`src/rtl/booth_calc_pkg.sv`:
```
// booth_calc_pkg: shared states, key codes and display selector encodings
package booth_calc_pkg;

    typedef enum logic [2:0] {
        ST_IDLE, ST_IN_A, ST_CVA, ST_IN_B, ST_CVB, ST_MUL, ST_B2D, ST_SHOW
    } state_t;

    localparam logic [3:0] KEY_BS   = 4'd10;
    localparam logic [3:0] KEY_HASH = 4'd11;

    localparam logic [1:0] SEL_A     = 2'd0;
    localparam logic [1:0] SEL_B     = 2'd1;
    localparam logic [1:0] SEL_RES   = 2'd2;
    localparam logic [1:0] SEL_BLANK = 2'd3;

endpackage

```
`src/rtl/bin_bcd_iter.sv`:
```
// bin_bcd_iter: iterative double-dabble, one input bit per cycle; digits above ND are dropped
module bin_bcd_iter #(
    parameter int IN_W = 28,
    parameter int ND   = 8
) (
    input  logic              clk,
    input  logic              rst_n,
    input  logic              start,
    input  logic [IN_W-1:0]   bin,
    output logic              done,
    output logic [4*ND-1:0]   bcd
);

    localparam int CW = $clog2(IN_W);

    logic [IN_W-1:0] sh;
    logic [CW-1:0]   cnt;
    logic            run;
    logic [4*ND-1:0] adj;

    // add 3 to every digit of 5 or more before the next shift
    always_comb begin
        adj = bcd;
        for (int i = 0; i < ND; i++)
            adj[4*i +: 4] = (bcd[4*i +: 4] > 4'd4) ? bcd[4*i +: 4] + 4'd3 : bcd[4*i +: 4];
    end

    // load on start, then shift one binary bit into the BCD register per cycle
    always_ff @(posedge clk or negedge rst_n) begin
        if (!rst_n) begin
            {sh, cnt, run, done, bcd} <= '0;
        end else begin
            done <= 1'b0;
            if (start) begin
                sh  <= bin;
                bcd <= '0;
                cnt <= '0;
                run <= 1'b1;
            end else if (run) begin
                bcd <= {adj[4*ND-2:0], sh[IN_W-1]};
                sh  <= sh << 1;
                cnt <= cnt + 1'b1;
                if (cnt == CW'(IN_W - 1)) begin
                    run  <= 1'b0;
                    done <= 1'b1;
                end
            end
        end
    end

endmodule

```
`src/rtl/booth_calc_ctrl.sv`:
```
// booth_calc_ctrl: keypad calculator controller; define BOOTH_CALC_SIGNED_EN for signed operands via '#'
module booth_calc_ctrl
    import booth_calc_pkg::*;
#(
    parameter int DIGITS = 4,
    parameter int BIN_W  = 14
) (
    input  logic                  clk,
    input  logic                  rst_n,
    input  logic                  set,
    input  logic                  key_valid,
    input  logic [3:0]            key_code,
    output logic                  mul_start,
    output logic [BIN_W-1:0]      mul_a,
    output logic [BIN_W-1:0]      mul_b,
    input  logic                  mul_done,
    input  logic [2*BIN_W-1:0]    mul_result,
    output logic [8*DIGITS-1:0]   disp_bcd,
    output logic [2*DIGITS-1:0]   disp_mask,
    output logic [1:0]            disp_sel,
    output logic                  disp_neg,
    output logic                  busy
);

    localparam int BW = 4 * DIGITS;
    localparam int CW = $clog2(DIGITS + 1);
    localparam logic [CW-1:0] LAST = CW'(DIGITS - 1);
    localparam logic [CW-1:0] FULL = CW'(DIGITS);

    state_t state, nxt;
    logic s1, s2, s3, set_edge, editing, b2d_done, show, lit, neg_d, busy_d;
    logic [BW-1:0] buf_a, buf_b, ed_buf, nb, cv_buf, cv_sh;
    logic [CW-1:0] cnt_a, cnt_b, ed_cnt, nc, cyc, idx;
    logic [BIN_W-1:0] acc_in, acc_nx;
    logic [8*DIGITS-1:0] res_bcd, bcd_d;
    logic [2*DIGITS-1:0] res_mask, mask_d;
    logic [1:0] sel_d;

    function automatic logic [DIGITS-1:0] low_mask(input logic [CW-1:0] n);
        for (int i = 0; i < DIGITS; i++)
            low_mask[i] = (i == 0) || (i < int'(n));
    endfunction

    // two-flop synchroniser plus edge register for the set button
    always_ff @(posedge clk or negedge rst_n) begin
        if (!rst_n) {s1, s2, s3} <= '0;
        else        {s1, s2, s3} <= {set, s1, s2};
    end

    assign set_edge = s2 & ~s3;

    // state register
    always_ff @(posedge clk or negedge rst_n) begin
        if (!rst_n) state <= ST_IDLE;
        else        state <= nxt;
    end

    // next-state logic
    always_comb begin
        nxt = state;
        case (state)
            ST_IDLE: nxt = set_edge ? ST_IN_A : state;
            ST_IN_A: nxt = set_edge ? ST_CVA : state;
            ST_CVA:  nxt = (cyc == LAST) ? ST_IN_B : state;
            ST_IN_B: nxt = set_edge ? ST_CVB : state;
            ST_CVB:  nxt = (cyc == LAST) ? ST_MUL : state;
            ST_MUL:  nxt = mul_done ? ST_B2D : state;
            ST_B2D:  nxt = b2d_done ? ST_SHOW : state;
            ST_SHOW: nxt = set_edge ? ST_IN_A : state;
        endcase
    end

    assign editing = key_valid && (state == ST_IN_A || state == ST_IN_B);
    assign ed_buf  = (state == ST_IN_B) ? buf_b : buf_a;
    assign ed_cnt  = (state == ST_IN_B) ? cnt_b : cnt_a;

    // effect of the current key on the operand being edited
    always_comb begin
        nb = ed_buf;
        nc = ed_cnt;
        if (key_code < 4'd10 && ed_cnt != FULL) begin
            nb = {ed_buf[BW-5:0], key_code};
            nc = ed_cnt + 1'b1;
        end else if (key_code == KEY_BS && ed_cnt != '0) begin
            nb = ed_buf >> 4;
            nc = ed_cnt - 1'b1;
`ifdef BOOTH_CALC_SIGNED_EN
        end
`else
        end else if (key_code == KEY_HASH) begin
            nb = '0;
            nc = '0;
        end
`endif
    end

    // operand buffers: cleared when a new calculation starts from SHOW
    always_ff @(posedge clk or negedge rst_n) begin
        if (!rst_n) begin
            {buf_a, buf_b, cnt_a, cnt_b} <= '0;
        end else if (state == ST_SHOW && set_edge) begin
            {buf_a, buf_b, cnt_a, cnt_b} <= '0;
        end else if (editing) begin
            if (state == ST_IN_B) {buf_b, cnt_b} <= {nb, nc};
            else                  {buf_a, cnt_a} <= {nb, nc};
        end
    end

`ifdef BOOTH_CALC_SIGNED_EN
    logic sign_a, sign_b;

    // operand signs toggled by '#'
    always_ff @(posedge clk or negedge rst_n) begin
        if (!rst_n) begin
            {sign_a, sign_b} <= '0;
        end else if (state == ST_SHOW && set_edge) begin
            {sign_a, sign_b} <= '0;
        end else if (editing && key_code == KEY_HASH) begin
            if (state == ST_IN_B) sign_b <= ~sign_b;
            else                  sign_a <= ~sign_a;
        end
    end
`endif

    assign cv_buf = (state == ST_CVB) ? buf_b : buf_a;
    assign idx    = LAST - cyc;
    assign cv_sh  = cv_buf >> {idx, 2'b00};
    assign acc_in = (cyc == '0) ? '0 : (state == ST_CVB) ? mul_b : mul_a;
    assign acc_nx = acc_in * BIN_W'(10) + BIN_W'(cv_sh[3:0]);

    // BCD-to-binary conversion, most significant digit first, and multiplier start
    always_ff @(posedge clk or negedge rst_n) begin
        if (!rst_n) begin
            {mul_start, mul_a, mul_b, cyc} <= '0;
        end else begin
            mul_start <= (state == ST_CVB) && (cyc == LAST);
            if (state == ST_CVA || state == ST_CVB) cyc <= (cyc == LAST) ? '0 : cyc + 1'b1;
            if (state == ST_CVA) mul_a <= acc_nx;
            if (state == ST_CVB) mul_b <= acc_nx;
        end
    end

    bin_bcd_iter #(.IN_W(2 * BIN_W), .ND(2 * DIGITS)) u_b2d (
        .clk   (clk),
        .rst_n (rst_n),
        .start (state == ST_MUL && mul_done),
        .bin   (mul_result),
        .done  (b2d_done),
        .bcd   (res_bcd)
    );

    // result mask lights digit 0 up to the highest nonzero digit
    always_comb begin
        lit = 1'b0;
        res_mask = '0;
        for (int i = 2 * DIGITS - 1; i >= 0; i--) begin
            lit = lit | (res_bcd[4*i +: 4] != 4'd0) | (i == 0);
            res_mask[i] = lit;
        end
    end

    // output decode from the next state; the result bus only refreshes on entering SHOW
    always_comb begin
        sel_d  = (nxt == ST_IDLE) ? SEL_BLANK :
                 (nxt == ST_IN_A || nxt == ST_CVA) ? SEL_A :
                 (nxt == ST_IN_B || nxt == ST_CVB || nxt == ST_MUL) ? SEL_B : SEL_RES;
        busy_d = nxt inside {ST_CVA, ST_CVB, ST_MUL, ST_B2D};
        show   = nxt == ST_SHOW;
        bcd_d  = (sel_d == SEL_A) ? (8*DIGITS)'(buf_a) :
                 (sel_d == SEL_B) ? (8*DIGITS)'(buf_b) :
                 (sel_d == SEL_BLANK) ? '0 : show ? res_bcd : disp_bcd;
        mask_d = (sel_d == SEL_A) ? (2*DIGITS)'(low_mask(cnt_a)) :
                 (sel_d == SEL_B) ? (2*DIGITS)'(low_mask(cnt_b)) :
                 (sel_d == SEL_BLANK) ? '0 : show ? res_mask : disp_mask;
`ifdef BOOTH_CALC_SIGNED_EN
        neg_d  = (sel_d == SEL_A) ? sign_a :
                 (sel_d == SEL_B) ? sign_b :
                 (sel_d == SEL_BLANK) ? 1'b0 :
                 show ? ((sign_a ^ sign_b) && res_bcd != '0) : disp_neg;
`else
        neg_d  = 1'b0;
`endif
    end

    // registered outputs
    always_ff @(posedge clk or negedge rst_n) begin
        if (!rst_n) begin
            disp_bcd  <= '0;
            disp_mask <= '0;
            disp_sel  <= SEL_BLANK;
            disp_neg  <= 1'b0;
            busy      <= 1'b0;
        end else begin
            disp_bcd  <= bcd_d;
            disp_mask <= mask_d;
            disp_sel  <= sel_d;
            disp_neg  <= neg_d;
            busy      <= busy_d;
        end
    end

endmodule

```
`config.mk`:
```
export PLATFORM = asap7
export DESIGN_NAME = booth_calc_ctrl
export DESIGN_NICKNAME = d
export VERILOG_FILES = /design/src/rtl/booth_calc_pkg.sv /design/src/rtl/bin_bcd_iter.sv /design/src/rtl/booth_calc_ctrl.sv
export SDC_FILE = /design/constraint.sdc
export NUM_CORES = 1
export LEC_CHECK = 0
export ABC_CLOCK_PERIOD_IN_PS = 1730
export BUFFER_PORTS_ARGS = -buffer_cell BUFx4_ASAP7_75t_R
export CORE_ASPECT_RATIO = 1.1
export CORE_UTILIZATION = 35
export CORNER = WC
export DETAILED_ROUTE_END_ITERATION = 10
export REMOVE_ABC_BUFFERS = 1
export SYNTH_ARGS = -nofsm -noshare
export SYNTH_HDL_FRONTEND = slang
export SYNTH_SLANG_ARGS = --single-unit
```
`constraint.sdc`:
```
# times in ps, capacitances in fF
create_clock -name clk -period 1730 [get_ports clk]
set_input_delay 86.5 -clock clk [delete_from_list [all_inputs] [get_ports clk]]
set_output_delay 86.5 -clock clk [all_outputs]
set_load 1 [all_outputs]
```
==> results of run 1 <==
==> final timing paths <==
check	cells after the start	endpoint
min in group asynchronous	2	mul_b[4]
max in group asynchronous	3	u_b2d.bcd[23]
setup / recovery	14	mul_a[12]
setup reg to reg	14	mul_a[12]
hold reg to reg	1	s2
hold / removal	2	u_b2d.sh[0]
==> flip-flops by register name (all words and copies together), names as in the netlist, 2 cells and up <==
name       cells
state          3
u_b2d.bcd     32
u_b2d.sh      28
disp_mask      8
mul_a         14
disp_bcd      32
u_b2d.cnt      5
cnt_b          3
mul_b         14
buf_a         16
disp_sel       2
cyc            3
buf_b         16
cnt_a          3
==> power by group <==
part	internal, mW	total, mW	switching [mW]
sequential	0.167	0.216	0.0491
combinational	0.301	0.578	0.276
clock	0.0583	0.104	0.0451
total	0.527	0.899	0.370
==> cell type report <==
| cell class | count | area (sq um) |
|---|---|---|
| Tap cell | 174 | 5.074 |
| Fill cell | 2557 | 301.2 |
| Multi-Input combinational cell | 882 | 93.55 |
| Inverter | 189 | 8.354 |
| Sequential cell | 186 | 70.51 |
| Clock inverter | 12 | 2.100 |
| Clock buffer | 20 | 5.657 |
| Timing Repair Buffer | 129 | 12.74 |
| Tie cell | 187 | 8.179 |
==> worst max-delay path, delay by kind of cell, from the launching register on <==
family	cells	cell delay (ps)
and+or+nand+nor	4	282
AOI/OAI and AO/OA	5	227
buffers and inverters	3	172
DFF	1	161
adders and majority gates	1	153
xor gates and xnor gates	1	59
==> metal layers <==
layer / up-vias / GRT usage, % / part of all wire [%]
M4: 91 / 2.487 / 9.2
M7: - / 0 / 0
M2: 7541 / 19.63 / 39
M3: 777 / 15.63 / 49
M6: 0 / 0 / 0.024
M5: 2 / 2.202 / 2.5
M1: 4909 / - / -
==> synth_stat cells (all sizes together), types with 4 or more instances <==
cell type	number	share of area, %
OR3	43	2.1
OA211	83	5.4
AO32	6	0.39
AO211	4	0.52
AND4	14	0.80
AND2	76	3.7
OAI21	15	0.97
AO22	10	0.73
NAND3	7	0.70
OAI22	24	1.9
NOR2	68	3.3
AND3	47	2.3
OA21	46	2.6
XNOR2	33	2.9
AND5	6	0.39
BUF	98	4.4
AO221	31	2.5
AOI211	10	0.97
NAND2	79	3.9
DFFASRHQN	186	39
INV	189	4.6
OR2	20	0.97
AOI21	21	1.4
XOR2	21	1.9
AO21	195	9.5
==> repair_timing <==
action | in CTS | in global routing
hold buffers | 2 | 7
hold endpoints to repair | 66 | 7
endpoints found under the setup margin | 0 | 0
==> layout by cell type, fill, tap and decap left out, types with 43 or more instances in the layout <==
cell type and count:
AO21x1 193, DFFASRHQNx1 186, TIEHIx1 186, INVx1 185
BUFx4 107, OA211x2 83, NAND2x1 77, AND2x2 74
NOR2x1 68, AND3x1 47, OA21x2 46, OR3x1 43
==> metrics by stage <==
step | utilization (%) | total power, mW | setup slack [ps] | cell area (sq um) | std cells
6_report | 40.63 | 0.8985 | 618.6 | 206.2 | 1779
5_1_grt | 40.63 | 0.9351 | 583.7 | 206.2 | 1779
2_1_floorplan | - | 0.6950 | 607.1 | 180.6 | 1444
4_1_cts | 40.53 | 0.8995 | 634.5 | 205.7 | 1772
3_5_place_dp | 38.97 | 0.7937 | 641.6 | 197.7 | 1738
3_3_place_gp | 38.97 | 0.7907 | 666.1 | 197.7 | 1738
==> cell families (layout without fill, tap and decap cells) <==
logic type,count (synthesis),count (layout),share of synthesized area (%)
DFF,186,186,39.08
buffers and inverters,287,350,9.019
AOI/OAI and AO/OA,458,458,28.09
and+or+nand+nor,367,367,18.64
xor gates and xnor gates,54,54,4.825
adders and majority gates,3,3,0.2990
other,2,187,0.04849
==> results.yml, run 1 <==
status:
  status: "complete, no violations"
die:
  initial_utilization_pct: 35.56
  rows: 87
  die_area_sq_um: 610.4
  die_x_um: 23.65
  io-pin-count: 110
  die_height_um: 25.81
  coreArea_sq_um: 507.4
sta:
  max_freq_mhz: 899.8
  fin_crit_sh_pct: 64.24
  slew_violations: 0
  maxSlewHeadroom_pct: 11.06
  tightest_slew_ps: 284.6
  final.setup_skew_ps: 9.385
  fin_setup_tns_ps: 0
  rsz0062_at_grt: "false"
  setup_viol: 0
  finalHoldViolations: 0
  period_needed_ps: 1111
  worst_hold_slack_ps: 8.425
critical_path:
  critical_path_class: "reg -> reg"
  slowest_delay_ps: 161
  worstPathMaxFanout: 34
  reg2reg_from: "state[2]"
  path_cells: "INVx2, NAND2x2, AO221x1, INVx1, FAx1, INVx1, OA211x2, OA21x2, AND2x2, AO31x2, AND4x2, AND3x1, XNOR2x2, AOI21x1"
  cp-start-kind: "register"
  crit_start: "state[2]"
  slowest_stage: "DFFASRHQNx1"
  cp.required_ps: 1810
  crit_path_end_kind: "register"
  crit_top_cell: "INVx1"
  rrSetupSlack_ps: 619
  cp.arrival_ps: 1191
power_and_ir_drop:
  irDropWorstVdd_uv: 1859
  p_per_area_nw_per_um2: 4358
  power_leakage_nw: 1955
logic_synthesis:
  ys_warn_count: 1
  synth_flop_cell: "DFFASRHQNx1"
  synth_seq_cells: 186
  synth.lib_cells_used.distinct: 51
  synthCells: 1357
  syn_area_per_cell_sq_um: 0.1329
  ys_seq_area_share_pct: 39.08
  ys_async_sr_fraction_pct: 100.0
  synthesis.area_sq_um: 180.4
routing:
  wl_per_cell_um: 2.314
  num_vias: 13320
  drt_pass1_iterations: 4
  m3_length_mm: 2.016
  ant_nets: 0
  wl_m2_mm: 1.619
  wl_m4_um: 377
  drcViolationCount: 0
  drt-total-wl_mm: 4.117
  vias_per_cell: 7.487
  first_iter_violations: 344
cts:
  clk_pin_slew_ps: 22
  htree_levels: 4
  cts_tree: "built"
  ctsResizeCount: 0
  cts_made_buffers: 17
  cts_max_path_buffers: 2
  cts_setup_buffers: 0
  insertion_delay_ps: 120
  cts_root_buffer: "BUFx8"
  clock_sinks: 186
cells_and_area:
  area_growth_pct: 14.27
  num-nets-final: 1631
  layout-drive-gt1-share_pct: 28.66
  antenna_cells: 0
global_route:
  grt_pass1_wl_mm: 6.332
  grt.total_usage_pct: 8.140
  grt_pass1_vias: 11640
  grt_overflow_total: 0
  grt_max_degree: 70
job:
  cap_violations: 0
placed_design:
  dp_hpwl_mm: 2.889
  gp_congestion: 0.5809
  numPortBuffers: 108
hold_path:
  hold_class: "in -> reg"
  hp-start: "mul_result[0]"
Power figures use the tool's default switching activity.
==> run 2: changes to the inputs <==
ABC_CLOCK_PERIOD_IN_PS = 1050   (was 1730)
clock period = 1050 ps   (was 1730 ps; I/O delays follow)
==> results.yml, run 2 (synthesis gave the netlist of run 1 again) <==
status:
  status: "complete, no violations"
global_route:
  grt_pass1_wl_mm: 6.524
  grt_max_degree: 80
  grt.total_usage_pct: 8.381
  m3_usage_pct: 16.52
  grt_pass1_vias: 12120
  grt_overflow_total: 0
  m4_usage_pct: 2.354
  top_usage_layer: "M2"
  grt_util_m2_pct: 19.94
cts:
  cts_setup_buffers: 0
  cts_root_buffer: "BUFx8"
  clock_sinks: 186
  insertion_delay_ps: 120
  cts_max_path_buffers: 2
  cts_tree: "built"
  clk_pin_slew_ps: 21
  htree_levels: 4
  cts_made_buffers: 17
placed_design:
  dp_hpwl_mm: 2.903
  numPortBuffers: 108
  gp_congestion: 0.5836
  place_area_sq_um: 198.0
routing:
  ant_nets: 0
  num_vias: 13550
  drt_pass1_iterations: 4
  wl_per_cell_um: 2.298
  vias_per_cell: 7.380
  drt-total-wl_mm: 4.220
  first_iter_violations: 386
  drcViolationCount: 0
sta:
  finalHoldViolations: 0
  period_needed_ps: 916.6
  setup_viol: 0
  worst_hold_slack_ps: 26.24
  maxSlewHeadroom_pct: 11.42
  rsz0062_at_grt: "false"
  final.setup_skew_ps: 9.836
  max_freq_mhz: 1091
  slew_violations: 0
  fin_crit_sh_pct: 87.30
  tightest_slew_ps: 283.5
die:
  io-pin-count: 110
  die_area_sq_um: 610.4
  coreArea_sq_um: 507.4
  die_height_um: 25.81
  initial_utilization_pct: 35.56
  rows: 87
  die_x_um: 23.65
critical_path:
  critical_path_class: "reg -> reg"
  cp.arrival_ps: 997
  slowest_stage: "FAx1"
  crit_top_cell: "AND3x1"
  reg2reg_depth: 14
  rrSetupSlack_ps: 133
  r2r-end: "mul_b[12]"
  reg2reg_from: "cyc[0]"
  crit_path_end_kind: "register"
  slowest_delay_ps: 135
  worstPathMaxFanout: 12
  cp.required_ps: 1131
  path_cells: "AND3x1, OR3x1, OA22x2, INVx3, FAx1, INVx1, OA211x2, OA21x2, AND2x2, AO31x2, AND4x2, AND3x1, XNOR2x2, AOI21x1"
  cp-start-kind: "register"
cells_and_area:
  finish.instance_area_sq_um: 210.4
  reg.largest.list: "disp_bcd (32), u_b2d.bcd (32), u_b2d.sh (28)"
  num-fill-cells: 2541
  antenna_cells: 0
  layout-drive-gt1-share_pct: 31.11
  register_area_sq_um: 70.51
  area_growth_pct: 16.63
  num-nets-final: 1690
  layout_common_cells: "193 x AO21x1, 186 x DFFASRHQNx1, 186 x TIEHIx1"
  multi_input_area_sq_um: 93.55
  layout_commonest_cell: "AO21x1"
job:
  cap_violations: 0
power_and_ir_drop:
  irDropWorstVdd_uv: 3094
  power_mw: 1.483
  p_per_area_nw_per_um2: 7050
  power_leakage_nw: 2017
hold_path:
  hold_class: "in -> async"
## run 2: cell count changes in the layout (fill, tap and decap cells not counted)
cell	change
BUFx2	+55
BUFx3	+2
INVx8	+1
INVx6	-2
CKINVDCx8	-1
INVx3	-1
BUFx5	-1
BUFx6f	+1
CKINVDCx6p67	-2
BUFx10	+2
CKINVDCx5p33	+2
BUFx8	+1
## run 2: per-stage QoR
stage	setup slack [ps]	instances	util, %	setup TNS (ps)
finish	133.4	1836	41.47	0
global placement	149.8	1741	39.03	0
detailed placement	145.3	1741	39.03	0
global route	105.2	1836	41.47	0
floorplan	-72.87	1444	-	-640.8
CTS	136.7	1836	41.47	0
## run 2: critical path, delay by kind of cell, from the launching register on
| kind | cells | cell delay (ps) |
|---|---|---|
| flops | 1 | 121 |
| fa+ha+maj | 1 | 135 |
| simple gates | 5 | 322 |
| buf+inv | 2 | 47 |
| xor+xnor | 1 | 59 |
| compound gates | 5 | 192 |
## run 2: where the power goes
part | switching, mW | internal, mW
logic | 0.460 | 0.499
clock network | 0.0707 | 0.0998
registers | 0.0769 | 0.275
## run 2: layer usage
metal / vias up / routed length (um)
M1: 5028 / -
M2: 7692 / 1653
M3: 735 / 2087
M4: 92 / 371
M5: 2 / 108
M6: 0 / 0
M7: - / 0
## run 2: what timing repair did
item | 4_1_cts | 5_1_grt
setup endpoints to repair | 0 | 0
hold buffers | 65 | 0
hold endpoints to repair | 112 | 0
## run 2: layout make-up
cell class,count,share of cell area [%]
timing repair buffer,188,8.176
clock inverter,9,0.7414
multi-input combinational,882,44.46
tie,187,3.887
tap,174,2.411
sequential,186,33.51
inverter,189,3.970
clock buffer,21,2.848
## run 2: worst max-delay path by stage
| stage | start | to |
|---|---|---|
| after floorplan | state[2] | mul_a[12] |
| after global placement | cyc[0] | mul_b[12] |
| after detailed placement | cyc[0] | mul_b[12] |
| after CTS | cyc[0] | mul_b[12] |
| after global routing | cyc[0] | mul_b[12] |
| final | cyc[0] | mul_b[12] |
==> run 3: changes to the inputs <==
HOLD_SLACK_MARGIN = 3.0   (was default)
REMOVE_ABC_BUFFERS = default   (was 1)
==> results.yml, run 3 (synthesis gave the netlist of run 1 again) <==
hold_path:
  hold_class: "in -> async"
critical_path:
  crit_path_end_kind: "register"
  crit_start: "cyc[0]"
  cp-start-kind: "register"
  cp_num_buf_inv: 2
  critical_path_class: "reg -> reg"
  cp.required_ps: 1133
  path_cells: "AND3x1, OR3x1, OA22x2, INVx3, FAx1, INVx1, OA211x2, OA21x2, AND2x2, AO31x2, AND4x2, AND3x1, XNOR2x2, AOI21x1"
  crit_family: "simple AND/OR/NAND/NOR gates"
  cp.arrival_ps: 1018
  slowest_stage: "FAx1"
  slowest_delay_ps: 144
  rrSetupSlack_ps: 115
  reg2reg_depth: 14
  r2r-end: "mul_b[12]"
  worstPathMaxFanout: 12
  crit_top_cell: "AND3x1"
  reg2reg_from: "cyc[0]"
cells_and_area:
  layout_common_cells: "193 x AO21x1, 186 x DFFASRHQNx1, 186 x TIEHIx1"
  multi_input_area_sq_um: 93.55
  num-nets-final: 1689
  layout_commonest_cell: "AO21x1"
  reg.largest.list: "disp_bcd (32), u_b2d.bcd (32), u_b2d.sh (28)"
  register_area_sq_um: 70.51
  final_cells: 1837
  num-fill-cells: 2548
  area_growth_pct: 16.66
  antenna_cells: 0
  layout-drive-gt1-share_pct: 31.15
  finish.instance_area_sq_um: 210.5
die:
  coreArea_sq_um: 507.4
  die_area_sq_um: 610.4
  initial_utilization_pct: 35.56
  io-pin-count: 110
  rows: 87
  die_height_um: 25.81
  die_x_um: 23.65
power_and_ir_drop:
  irDropWorstVdd_uv: 3469
  power_leakage_nw: 2014
  p_per_area_nw_per_um2: 7052
routing:
  wl_per_cell_um: 2.304
  drcViolationCount: 0
  drt_pass1_iterations: 5
  ant_nets: 0
  first_iter_violations: 353
  vias_per_cell: 7.386
  num_vias: 13570
  drt-total-wl_mm: 4.232
placed_design:
  pre_cts_ws_ps: 139.7
  dp.cells: 1744
  gp_congestion: 0.6008
  dp_hpwl_mm: 2.987
  numPortBuffers: 108
  place_area_sq_um: 198.2
sta:
  slew_violations: 0
  final.setup_skew_ps: 13.31
  tightest_slew_ps: 247.9
  fin_setup_tns_ps: 0
  period_needed_ps: 934.6
  fin_ws_ps: 115.4
  finalHoldViolations: 0
  fin_crit_sh_pct: 89.01
  max_freq_mhz: 1070
  maxSlewHeadroom_pct: 22.52
  setup_viol: 0
  rsz0062_at_grt: "false"
cts:
  htree_levels: 4
  cts_max_path_buffers: 2
  cts_made_buffers: 17
  cts_root_buffer: "BUFx8"
  clk_pin_slew_ps: 21
  clock_sinks: 186
  cts_tree: "built"
  cts_setup_buffers: 0
  insertion_delay_ps: 124
global_route:
  grt_overflow_total: 0
  grt_pass1_wl_mm: 6.568
  grt_pass1_vias: 12210
  grt_max_degree: 74
  grt.total_usage_pct: 8.424
status:
  status: "complete, no violations"
job:
  cap_violations: 0
-- run 3: cell types whose count changed in the layout (fill, tap and decap cells not counted) --
cell | before | now
INVx4 | 2 | 4
CKINVDCx5p33 | 3 | 1
CKINVDCx8 | 0 | 1
INVx2 | 2 | 3
INVx6 | 0 | 2
BUFx10 | 3 | 0
INVx8 | 1 | 2
CKINVDCx6p67 | 0 | 2
INVx3 | 3 | 2
INVx5 | 2 | 1
BUFx6f | 1 | 0
-- run 3: worst max-delay path by stage --
stage	endpoint	slack, ps	cells past startpoint
5_1_grt	mul_a[12]	96	14
3_3_place_gp	mul_b[12]	148	14
2_1_floorplan	mul_a[12]	219	15
6_report	mul_b[12]	115	14
3_5_place_dp	mul_a[12]	140	14
4_1_cts	mul_a[12]	130	14
-- run 3: cell type report --
cell class,count,area share (%)
Timing Repair Buffer,187,8.105
Multi-Input combinational cell,882,44.44
Tap cell,174,2.411
Clock buffer,18,2.556
Sequential cell,186,33.50
Inverter,189,3.962
Clock inverter,14,1.136
Tie cell,187,3.886
-- run 3: timing repair --
item,CTS,global route
hold buffers,61,0
hold endpoints to repair,102,0
setup endpoints to repair,0,0
-- run 3: per-stage QoR --
stage / hold slack (ps) / total power [mW] / utilization [%]
global route: 13.23 / 1.546 / 41.48
CTS: 16.21 / 1.487 / 41.48
finish: 10.17 / 1.484 / 41.48
global placement: 69.32 / 1.303 / 39.05
floorplan: 9.658 / 1.181 / -
detailed placement: 70.86 / 1.309 / 39.05
-- run 3: worst register-to-register path, delay by kind of cell, from the launching register on --
family / cells / stage delay, ps
AOI/OAI and AO/OA: 5 / 191
xor gates and xnor gates: 1 / 59
adders and majority gates: 1 / 144
buffers and inverters: 2 / 50
DFF: 1 / 121
and+or+nand+nor: 5 / 329
-- run 3: power by group --
part / internal (mW) / switching [mW] / total [mW]
registers: 0.275 / 0.0769 / 0.352
clock network: 0.0938 / 0.0767 / 0.171
logic: 0.499 / 0.461 / 0.961
total: 0.867 / 0.615 / 1.48
-- run 3: layer usage --
metal	up-vias	wire, um	global-route usage, %
M4	90	382	2.373
M3	783	2086	16.72
M1	5025	-	-
M7	-	0	0
M2	7670	1632	19.52
M6	0	0	0
M5	0	131	2.632
